$ cat src/rtl/seg_scroller_pkg.sv
// Shared defaults and constants for the scrolling seven-segment display block.
package seg_scroller_pkg;

  // Default FIFO depth in bytes (power of two).
  localparam int DEPTH_DEF = 8;

  // Default number of clk cycles the display rests on each scroll position.
  localparam int DWELL_DEF = 50_000_000;

  // Digit-enable mask with every digit blanked (1 = blanked).
  localparam logic [3:0] BLANK_MASK = 4'hF;

endpackage

$ cat src/rtl/seg_byte_fifo.sv
// Byte FIFO with occupancy count and synchronous flush.
// Pushes beyond DEPTH and pops from empty are ignored internally as well,
// so level can never leave the range 0..DEPTH.
module seg_byte_fifo
  import seg_scroller_pkg::*;
#(
  parameter int DEPTH = DEPTH_DEF
) (
  input  logic                       clk,
  input  logic                       rst,
  input  logic                       clear,
  input  logic                       push,
  input  logic [7:0]                 push_data,
  input  logic                       pop,
  output logic [7:0]                 head,
  output logic [$clog2(DEPTH):0]     level
);

  localparam int AW = $clog2(DEPTH);
  localparam int LW = AW + 1;

  logic [7:0]    r_mem [DEPTH];
  logic [AW-1:0] r_wr_ptr;
  logic [AW-1:0] r_rd_ptr;
  logic [LW-1:0] r_level;

  logic w_full;
  logic w_empty;
  logic w_do_push;
  logic w_do_pop;

  assign w_full    = (r_level == LW'(DEPTH));
  assign w_empty   = (r_level == '0);
  assign w_do_push = push && !w_full;
  assign w_do_pop  = pop && !w_empty;

  assign head  = r_mem[r_rd_ptr];
  assign level = r_level;

  // Storage write; contents need no reset since pointers define validity.
  always_ff @(posedge clk) begin
    if (w_do_push) begin
      r_mem[r_wr_ptr] <= push_data;
    end
  end

  // Pointers and occupancy; pointers wrap naturally because DEPTH is a power of two.
  always_ff @(posedge clk) begin
    if (rst || clear) begin
      r_wr_ptr <= '0;
      r_rd_ptr <= '0;
      r_level  <= '0;
    end else begin
      if (w_do_push) begin
        r_wr_ptr <= r_wr_ptr + 1'b1;
      end
      if (w_do_pop) begin
        r_rd_ptr <= r_rd_ptr + 1'b1;
      end
      case ({w_do_push, w_do_pop})
        2'b10:   r_level <= r_level + 1'b1;
        2'b01:   r_level <= r_level - 1'b1;
        default: r_level <= r_level;
      endcase
    end
  end

endmodule

$ cat src/rtl/seg_scroller.sv
// Scrolls buffered bytes across a four-digit hex display, one byte per dwell period.
// Handshake: a byte transfers on a rising edge where in_valid and in_ready are
// both 1; in_ready depends only on current level, clear and rst (never on
// a pop in the same cycle), so a full FIFO refuses data even on a step cycle.
module seg_scroller
  import seg_scroller_pkg::*;
#(
  parameter int DEPTH = DEPTH_DEF,
  parameter int DWELL = DWELL_DEF
) (
  input  logic                   clk,
  input  logic                   rst,
  input  logic                   clear,
  input  logic                   hold,
  input  logic [7:0]             in_data,
  input  logic                   in_valid,
  output logic                   in_ready,
  output logic [15:0]            num,
  output logic [3:0]             aen,
  output logic [$clog2(DEPTH):0] level
);

  localparam int LW = $clog2(DEPTH) + 1;
  localparam int CW = $clog2(DWELL);
  localparam logic [CW-1:0] LAST = CW'(DWELL - 1);

  logic [CW-1:0] r_cnt;
  logic [15:0]   r_num;
  logic [3:0]    r_aen;

  logic [7:0]    w_head;
  logic [LW-1:0] w_level;
  logic          w_step;
  logic          w_push;
  logic          w_pop;

  // Step fires on the last dwell cycle only while scrolling is not frozen.
  assign w_step   = !hold && (r_cnt == LAST);
  assign in_ready = !rst && !clear && (w_level < LW'(DEPTH));
  assign w_push   = in_valid && in_ready;
  // Pop uses the registered level, so a byte pushed on a step cycle waits a full step.
  assign w_pop    = w_step && (w_level != '0) && !clear && !rst;

  seg_byte_fifo #(
    .DEPTH (DEPTH)
  ) u_fifo (
    .clk       (clk),
    .rst       (rst),
    .clear     (clear),
    .push      (w_push),
    .push_data (in_data),
    .pop       (w_pop),
    .head      (w_head),
    .level     (w_level)
  );

  // Dwell counter: wraps at DWELL-1, frozen while hold is high.
  always_ff @(posedge clk) begin
    if (rst || clear) begin
      r_cnt <= '0;
    end else if (!hold) begin
      r_cnt <= (r_cnt == LAST) ? '0 : r_cnt + 1'b1;
    end
  end

  // Display shift register: each popped byte enters on the right, two digits unblank.
  always_ff @(posedge clk) begin
    if (rst || clear) begin
      r_num <= 16'h0000;
      r_aen <= BLANK_MASK;
    end else if (w_pop) begin
      r_num <= {r_num[7:0], w_head};
      r_aen <= {r_aen[1:0], 2'b00};
    end
  end

  assign num   = r_num;
  assign aen   = r_aen;
  assign level = w_level;

endmodule

$ cat config.mk
export PLATFORM = asap7
export DESIGN_NAME = seg_scroller
export DESIGN_NICKNAME = d
export VERILOG_FILES = /design/src/rtl/seg_scroller_pkg.sv /design/src/rtl/seg_byte_fifo.sv /design/src/rtl/seg_scroller.sv
export SDC_FILE = /design/constraint.sdc
export NUM_CORES = 1
export LEC_CHECK = 0
export BUFFER_PORTS_ARGS = -buffer_cell BUFx2_ASAP7_75t_R
export CAP_MARGIN = 20
export CORE_MARGIN = 1.2
export CORE_UTILIZATION = 65
export CORNER = WC
export DETAILED_ROUTE_END_ITERATION = 10
export PLACE_DENSITY_LB_ADDON = 0.15
export SLEW_MARGIN = 15
export SYNTH_ARGS = -nofsm -noshare
export SYNTH_HDL_FRONTEND = slang
export SYNTH_HIERARCHICAL = 1
export SYNTH_MINIMUM_KEEP_SIZE = 0
export SYNTH_SLANG_ARGS = --single-unit
$ cat constraint.sdc
# times in ps, capacitances in fF
create_clock -name clk -period 1016 [get_ports clk]
set_input_delay 50.8 -clock clk [delete_from_list [all_inputs] [get_ports clk]]
set_output_delay 50.8 -clock clk [all_outputs]
set_load 2 [all_outputs]
==> metrics.txt, run 1 <==
register clock-pin slew on the reported worst setup and hold paths=22 ps; Clock power frac=0.493; Filler cells=between 600 and 700; CTS tree=done; Max-slew headroom=0.2953; switching share of power=0.1958; first-pass GRT wire length=approximately 2500 µm; Tcrit/Tclk final=0.6165; Setup violations, final=0; Final #Nets=between 700 and 800; critical path fanouts, max=23; crit path kind=reg2reg; Cell Area, Synth=86.69 µm²; Flop pwr share=0.443; multi-input logic area=approximately 43 µm²; WP depth=7; drt wl/cell=1.918 µm; Antenna Cells=0; Post-DRT Antenna Nets=0; slowest CP cell=BUFx2; final wirelength=around 1500 µm; reg-to-reg critical path startpoint=u_fifo/level[3]; Setup crit start=u_fifo/level[3]; Detail Placement HPWL=~1000 µm; synth warn=33; Worst IR Drop VDD=about 1500 µV; Yosys cell types=35; Synth area leaders=DFFHQNx1 41%, OA211x2 6.3%, AND3x1 6.3%, AO21x1 6.2%, NAND2x1 5.9%; FF+latch area=about 35 µm²; most frequent cells in the layout=120 x DFFHQNx1, 68 x INVx1, 62 x AND3x1; fin crit period=around 630 ps; vias in the first global route=5,309; Hold Fails Final Rpt=0; Setup Buffers After CTS=0; Worst Hold Launch=in_data[7]; WP data arrival=724 ps; row count=42; M4 wire len=~160 µm; Crit path buffers/inverters=2; P_leak=1.252 µW; top-area cell type share of the netlist area=0.4070; RSZ-0062 raised after global routing=false; critical path startpoint category=register; area leader, netlist=DFFHQNx1; IO Port Bufs=37; crit-path leading delay family=buffers and inverters; max-slew violation count=0; TNS Setup=0 ps; hold_buf cts=11; number of CTS-inserted buffers=17; CTS Sinks=approximately 120; CP Data Required Time=between 1000 and 1500 ps; power density over the cells=between 2000 and 3000 mW/mm²; Internal=roughly 210 µW; reg-to-reg endpoint=u_fifo/r_mem[2][4]; Vias/cell=7.317; DRC=0; maximum root-to-sink buffer count=2; register area share after synthesis=0.4070; M2 wire length=~600 µm; largest net degree at the start of global routing=42; clk_skew=slightly above 9 ps; Starting Density=0.6647; worst skew pair latency=about 120 ps; status=finished clean; top sig layer=M5; total track usage=0.09800; worst min path class=in2reg; FF-to-FF path depth=7; maximum clock rate=about 1600 MHz; worst slew pin tran=225.5 ps; #FFs+latches synth=roughly 120; via count=5,788; Mean Syn Cell Area=0.1292 µm²; Die Area=between 150 and 200 µm²; M3 WL post-DR=about 720 µm; net count after synthesis=between 600 and 700; Mapped Cells=roughly 670; fin cells=around 790; Layout area overhead=7.955%; max-cap viol count=0; most common cell after layout, fill and taps aside=DFFHQNx1; Root Driver=BUFx4; slowest stage delay, CP=between 100 and 150 ps; Gates resized, CTS repair=0; die boundary width=about 14 µm; GRT overflow=0; Worst R2R Setup Slack=slightly below 400 ps; Ports=38; drt first pass iters=4; Die Ht=about 14 µm; CP Capture Type=register; CP endpoint=u_fifo/r_mem[2][4]; worst path cell trace=INVx1, NOR2x1, AND2x2, OA211x2, BUFx2, AND2x4, AO21x1; DRT iter0 DRCs=153; Core ar.=roughly 130 µm²; Inst Count DP=745; ratio of cells with drive above 1 in the final layout=0.3055; Logic pwr share=0.064; net switching power=about 52 µW; H-tree depth=4; routability cong.=approximately 0.57
==> sequential cells by signal (all words and copies together), names as in the netlist, named ones only <==
signal / flops
num: 16
u_fifo/r_wr_ptr: 3
aen: 2
u_fifo/r_rd_ptr: 3
r_cnt: 26
u_fifo/level: 4
u_fifo/r_mem: 64
==> worst min-delay path by stage <==
stage                    endpoint  slack [ps]  depth (start not counted)
3_3_place_gp             r_cnt[3]          96                          2
2_1_floorplan  u_fifo/r_mem[4][0]          64                          1
5_1_grt        u_fifo/r_mem[0][7]           1                          3
3_5_place_dp   u_fifo/r_mem[5][6]          97                          2
4_1_cts           u_fifo/level[2]           1                          4
6_report       u_fifo/r_mem[0][7]           7                          3
==> metal layers <==
layer | up-vias | track usage
M4 | 28 | 0.02746
M3 | 348 | 0.1872
M1 | 2327 | -
M6 | 0 | 0
M2 | 3085 | 0.2381
M5 | 0 | 0.02573
M7 | - | 0
==> synth_stat cells (all sizes together) <==
library cell  count
DFFHQN          121
AO21             72
INV              68
AND3             62
NAND2            61
BUF              51
OA211            47
AOI21            41
AND2             34
OR3              33
OR2              19
NOR2             13
OR4              12
OAI21             8
XOR2              7
OR5               6
AND4              4
AND5              2
OA21              2
XNOR2             2
AO22              1
AO33              1
AOI221            1
FA                1
NAND3             1
NOR3              1
==> stage by stage <==
stage | area [µm²] | setup slack (ps) | hold WS, ps | power, µW | util
floorplan | 86.69 | 419.9 | 63.52 | 136.3 | -
global placement | 86.66 | 409.0 | 96.07 | 138.4 | 0.6644
detailed placement | 86.66 | 397.6 | 96.80 | 138.7 | 0.6644
CTS | 93.25 | 396.1 | 1.156 | 269.0 | 0.7150
global route | 93.59 | 368.8 | 1.405 | 274.5 | 0.7175
finish | 93.59 | 389.6 | 7.137 | 268.0 | 0.7175
==> final cells by class <==
type                    count  share of cell area
clock inverters             2            0.001558
well taps                  84             0.02617
flip-flops and latches    121              0.3773
inverters                  68             0.03178
multi-input cells         431              0.4588
clock buffers              30             0.06029
repair buffers             55             0.04409
==> worst reg2reg max path, stage by stage (launching register included) <==
cell	delay, ps
DFFHQNx1	121
INVx1	58
NOR2x1	31
AND2x2	53
OA211x2	99
BUFx2	138
AND2x4	69
AO21x1	34
==> kinds of logic (layout without fill, tap and decap cells) <==
logic type,count (synthesis),after routing,share of synthesized area
DFF,121,121,0.4070
xor gates and xnor gates,9,9,0.01665
and+or+nand+nor,248,248,0.2647
buffers and inverters,119,155,0.09771
AOI/OAI and AO/OA,173,173,0.2116
adders and majority gates,1,1,0.002355
==> power groups by stage <==
stage          Combinational (µW)  Clock, µW  Sequential, µW
6_report                     17.1        132             119
5_1_grt                      17.9        138             119
4_1_cts                      17.0        133             119
3_5_place_dp                 16.3          0             122
3_3_place_gp                 16.2          0             122
2_1_floorplan                14.2          0             122
Note: power is estimated with default switching activity, not from simulation.
==> run 2: changes to the inputs <==
Settings changed: ABC_AREA set to 1, CORE_UTILIZATION 65 to 61.
Clock period 1016 ps to 640 ps, I/O delays scaled along.
==> run 2 against run 1 <==
Worst setup slack got worse by 360 ps; flip-flop and latch count is the same; non-clock buffer count up 21; final area grew 10%; critical path type unchanged; critical endpoint is now u_fifo/level[2]; largest cell class unchanged; largest power group unchanged.
==> metrics.txt, run 2 <==
#FFs+latches synth=~120; WP data arrival=707 ps; drt first pass iters=4; first-pass GRT wire length=2691 µm; maximum clock rate=between 1500 and 2000 MHz; final wirelength=1636 µm; Antenna Cells=0; Synth area leaders=DFFHQNx1 38%, NAND2x1 11%, AO21x1 7.5%, OA21x2 7.4%, NOR2x1 6.4%; max-slew violation count=0; Post-synth ARST share=0; Die Area=around 220 µm²; H-tree depth=4; drt wl/cell=between 1.5 and 2 µm; max-cap viol count=0; Detail Placement HPWL=1160 µm; Mapped Cells=between 700 and 800; status=finished clean; top-area cell type share of the netlist area=0.3797; ys flop type=DFFHQNx1; maximum root-to-sink buffer count=2; critical path startpoint category=register; CP Data Required Time=approximately 740 ps; worst skew pair latency=roughly 120 ps; Die Ht=approximately 15 µm; RSZ-0062 raised after global routing=false; DRC=0; crit path kind=reg2reg; number of flip-flops in the largest register=64; Setup violations, final=0; most common cell after layout, fill and taps aside=DFFHQNx1; row count=45; Commonest cells post-synth=121 x DFFHQNx1, 120 x NAND2x1, 80 x AO21x1; Yosys cell types=34; register clock-pin slew on the reported worst setup and hold paths=21 ps; Worst IR Drop VDD=around 2100 µV; Starting Density=0.6239; routability cong.=0.5648; area leader, netlist=DFFHQNx1; via count=between 6k and 7k; TNS Setup=0 ps; ratio of cells with drive above 1 in the final layout=0.2925; Vias/cell=a little under 7; worst path cell trace=NOR2x1, NAND2x2, NOR2x2, NAND2x1, NOR2x2, NAND2x1, NOR2x1, OAI21x1, NOR2x1, FAx1, XOR2x2, INVx1, AO21x1, AOI211x1; worst min path class=in2reg; largest net degree at the start of global routing=33; slowest stage delay, CP=around 100 ps; Layout area overhead=11.28%; Max-slew headroom=0.2154; fin crit period=610.3 ps; worst slew pin tran=around 250 ps; number of CTS-inserted buffers=17; clk_skew=approximately 9 ps; Root Driver=BUFx4; CTS tree=done; P_leak=about 1.3 µW; top-count cell post-synth=DFFHQNx1; DRT iter0 DRCs=110; vias in the first global route=~5.7k; power density over the cells=between 4000 and 5000 mW/mm²; slowest CP cell=DFFHQNx1; IO Port Bufs=37; CP Capture Type=register; Tcrit/Tclk final=0.9536; Core ar.=roughly 150 µm²; most frequent cells in the layout=121 x DFFHQNx1, 120 x NAND2x1, 80 x AO21x1; critical path fanouts, max=7; synth warn=33; Post-DRT Antenna Nets=0; CTS Sinks=around 120; Setup Buffers After CTS=0; hold_ws=about 5.5 ps; Mean Syn Cell Area=0.1278 µm²; Hold Fails Final Rpt=0; die boundary width=14.74 µm; Final #Nets=approximately 800; total track usage=0.09732; net count after synthesis=~740; most frequent CP cell=NOR2x1; Cell Area, Synth=approximately 93 µm²; register area share after synthesis=0.3797; GRT overflow=0; largest register by flop count=u_fifo/r_mem; Ports=38
[run 2: changes by cell type after synthesis, sizes merged, moves of 17 or more]
cell | previous run | this run
OR2 | 19 | 2
OR3 | 33 | 2
NAND3 | 1 | 19
NOR2 | 13 | 77
AND3 | 62 | 23
OAI21 | 8 | 26
NAND2 | 61 | 130
OA21 | 2 | 67
OA211 | 47 | 1
[run 2: kinds of logic after synthesis]
logic type               count (synthesis)  synth area share
AND/OR/NAND/NOR                        289            0.3069
buffers and inverters                  102           0.07406
adder cells (fa/ha/maj)                  1          0.002197
flip-flops                             121            0.3797
AO/OA/AOI/OAI                          211            0.2319
XOR/XNOR                                 3          0.005178
[run 2: metal layers]
layer  global-route usage  vias to the layer above  wire length (µm)
M1                      -                     2480                 -
M2                 0.2073                     3261               610
M3                 0.2098                      260               865
M4                0.02381                       40               115
M5                0.02930                        5                42
M6                      0                        2                 3
M7                      0                        -                 0
[run 2: layout make-up]
cell class / instances / area [µm²]
clock buffer: 27 / 5.438
clock inverter: 5 / 0.4666
fill: 739 / 45.53
inverter: 67 / 3.222
multi-input combinational: 504 / 50.75
sequential: 121 / 35.28
tap: 90 / 2.624
timing repair buffer: 76 / 5.613
[run 2: path summary, 6_finish.rpt]
path                            startpoint               to  slack (ps)  cells after the start
worst max-delay path             r_cnt[14]  u_fifo/level[2]          30                     14
worst min-delay path                  hold         r_cnt[1]           6                      4
worst max register to register   r_cnt[14]  u_fifo/level[2]          30                     14
worst min register to register      num[5]           num[5]          78                      1
[run 2: critical path, delay by kind of cell, from the launching register on]
family          cells  cell delay, ps
simple gates        8             282
flops               1             105
compound gates      3              94
xor+xnor            1              47
fa+ha+maj           1              42
buf+inv             1              13
[run 2: through the flow]
step	setup WS (ps)	instance area, µm²	util	total power [µW]	instances
floorplan	28.51	92.92	-	213.6	727
global placement	45.05	95.82	0.6434	217.8	835
detailed placement	35.79	95.82	0.6434	218.0	835
CTS	31.19	103.4	0.6943	430.5	890
global route	3.207	103.4	0.6943	437.5	890
finish	29.67	103.4	0.6943	428.8	890
[run 2: repair_timing]
item	in CTS	in global routing
hold endpoints to repair	74	0
hold buffers	23	0
gates resized for setup	0	0
[run 2: power breakdown]
part	total [µW]	switching, µW	internal, µW
combinational	28.5	13.7	13.9
sequential	186	2.81	183
clock	215	73.2	141
==> run 3: changes to the inputs <==
Clock period 640 ps to 610 ps, I/O delays scaled along.
==> run 3 against run 2 <==
Global-route usage increased by 0.31 points; clock power increased by 6%; maximum frequency increased by 3.1%; register-to-register slack got worse by 12 ps; die area unchanged; wire length increased by 3.4%; utilization increased by 0.49 points; count of clock-buffer cells in the layout decreased by 5; critical endpoint unchanged; flip-flop and latch count unchanged; critical path type unchanged; worst setup slack got worse by 12 ps; combinational power increased by 6%.
==> metrics.txt, run 3 (synthesized netlist as in run 2, its figures left out) <==
largest net degree at the start of global routing=33; register clock-pin slew on the reported worst setup and hold paths=about 22 ps; most frequent CP cell=NOR2x1; IO Port Bufs=37; Crit path buffers/inverters=1; Die Ht=around 15 µm; worst slew pin tran=255.3 ps; Tcrit/Tclk final=0.9706; crit path kind=reg2reg; power density over the cells=4348 mW/mm²; worst path cell trace=NOR2x1, NAND2x2, NOR2x2, NAND2x1, NOR2x2, NAND2x1, NOR2x1, OAI21x1, NOR2x1, FAx1, XOR2x2, INVx1, AO21x1, AOI211x1; total track usage=0.1004; Core ar.=approximately 150 µm²; slowest stage delay, CP=around 95 ps; WP data arrival=roughly 700 ps; status=finished clean; Worst R2R Setup Slack=between 15 and 20 ps; Worst IR Drop VDD=between 2000 and 2500 µV; Setup violations, final=0; worst skew pair latency=125 ps; Ports=38; Die Area=217.3 µm²; Detail Placement HPWL=1202 µm; M4 wire len=approximately 140 µm; max-slew violation count=0; max-cap viol count=0; reg-to-reg critical path startpoint=r_cnt[15]; most common cell after layout, fill and taps aside=DFFHQNx1; slowest CP cell=DFFHQNx1; Root Driver=BUFx4; CTS tree=done; Starting Density=0.6239; reg-to-reg endpoint=u_fifo/level[2]; FF-to-FF path depth=14; DRC=0; most frequent cells in the layout=121 x DFFHQNx1, 120 x NAND2x1, 83 x BUFx2; fin crit period=between 500 and 600 ps; DRT iter0 DRCs=77; CP Data Required Time=approximately 710 ps; P_leak=about 1.3 µW; first-pass GRT wire length=around 2800 µm; row count=45; number of flip-flops in the largest register=64; largest register by flop count=u_fifo/r_mem; Vias/cell=between 6 and 7; routability cong.=0.5564; Hold Fails Final Rpt=0; maximum clock rate=around 1700 MHz; worst min path class=in2reg; drt first pass iters=4; M3 WL post-DR=about 890 µm; critical path startpoint category=register; M2 wire length=628 µm; RSZ-0062 raised after global routing=false; end point of the worst hold path=u_fifo/r_mem[7][0]; final non-filler cell area=around 100 µm²; TNS Setup=0 ps; CTS Sinks=around 120; ratio of cells with drive above 1 in the final layout=0.3004; CP Capture Type=register; Layout area overhead=12.07%; Post-DRT Antenna Nets=0; Worst Hold Launch=in_data[0]; via count=between 6k and 7k; Gates resized, CTS repair=0; clk_skew=between 9 and 10 ps; hold path cells=4; crit-path leading delay family=simple AND/OR/NAND/NOR gates; number of CTS-inserted buffers=17; H-tree depth=4; Antenna Cells=0; final wirelength=1692 µm; GRT overflow=0; vias in the first global route=5,856; drt wl/cell=between 1.5 and 2 µm; maximum root-to-sink buffer count=2; Max-slew headroom=0.2021; die boundary width=roughly 15 µm; Final #Nets=between 800 and 900; critical path fanouts, max=7; placed cell areas=between 90 and 100 µm²
-- run 3: changes by cell type in the layout (fill, tap and decap cells not counted), sizes merged --
cell	change
INV	+5
BUF	+4
-- run 3: report_power, final --
group	switching [µW]	internal (µW)	total (µW)	leakage, µW
combinational	14.6	14.6	30.1	0.865
sequential	2.93	191	195	0.358
clock	81.5	146	228	0.122
total	99.1	352	453	1.35
-- run 3: worst max path at each step --
stage | from | endpoint | slack, ps | cells past startpoint
after floorplan | r_cnt[0] | u_fifo/level[2] | 0.4 | 14
after global placement | r_cnt[12] | u_fifo/level[2] | 22 | 14
after detailed placement | r_cnt[12] | u_fifo/level[2] | -3 | 14
after CTS | r_cnt[13] | u_fifo/level[2] | 8 | 14
after global routing | r_cnt[13] | u_fifo/level[2] | 0.9 | 14
final | r_cnt[15] | u_fifo/level[2] | 18 | 14
-- run 3: layout make-up --
cell class / count / area, µm²
clock inverters: 10 / 0.8748
inverters: 67 / 3.222
repair buffers: 85 / 6.284
well taps: 90 / 2.624
multi-input cells: 504 / 50.75
flip-flops and latches: 121 / 35.28
fillers: 790 / 44.80
clock buffers: 22 / 5.088
-- run 3: metrics by stage --
step	hold WS [ps]	cells	utilization	total power, µW	setup WS (ps)
6_report	10.41	899	0.6992	452.8	17.92
5_1_grt	4.815	899	0.6992	463.1	0.9321
4_1_cts	6.229	897	0.6982	454.0	8.137
3_5_place_dp	77.32	841	0.6464	228.8	-2.875
3_3_place_gp	77.03	841	0.6464	228.4	22.07
2_1_floorplan	43.22	727	-	224.0	0.3972
-- run 3: what timing repair did --
item / 4_1_cts / 5_1_grt
setup endpoints to repair: 1 / 1
hold endpoints to repair: 75 / 0
pin swaps: 0 / 2
setup buffers: 1 / 2
hold buffers: 23 / 0
-- run 3: layer usage --
layer,GRT usage,share of wire,up-vias
M7,0,0,-
M1,-,-,2498
M6,0,0,0
M4,0.03212,0.080,41
M5,0.02217,0.020,0
M2,0.2135,0.37,3311
M3,0.2167,0.53,242
-- run 3: worst min-delay path, stage by stage --
cell and delay (ps):
BUFx2 23, BUFx2 26, BUFx2 38, AO21x1 35
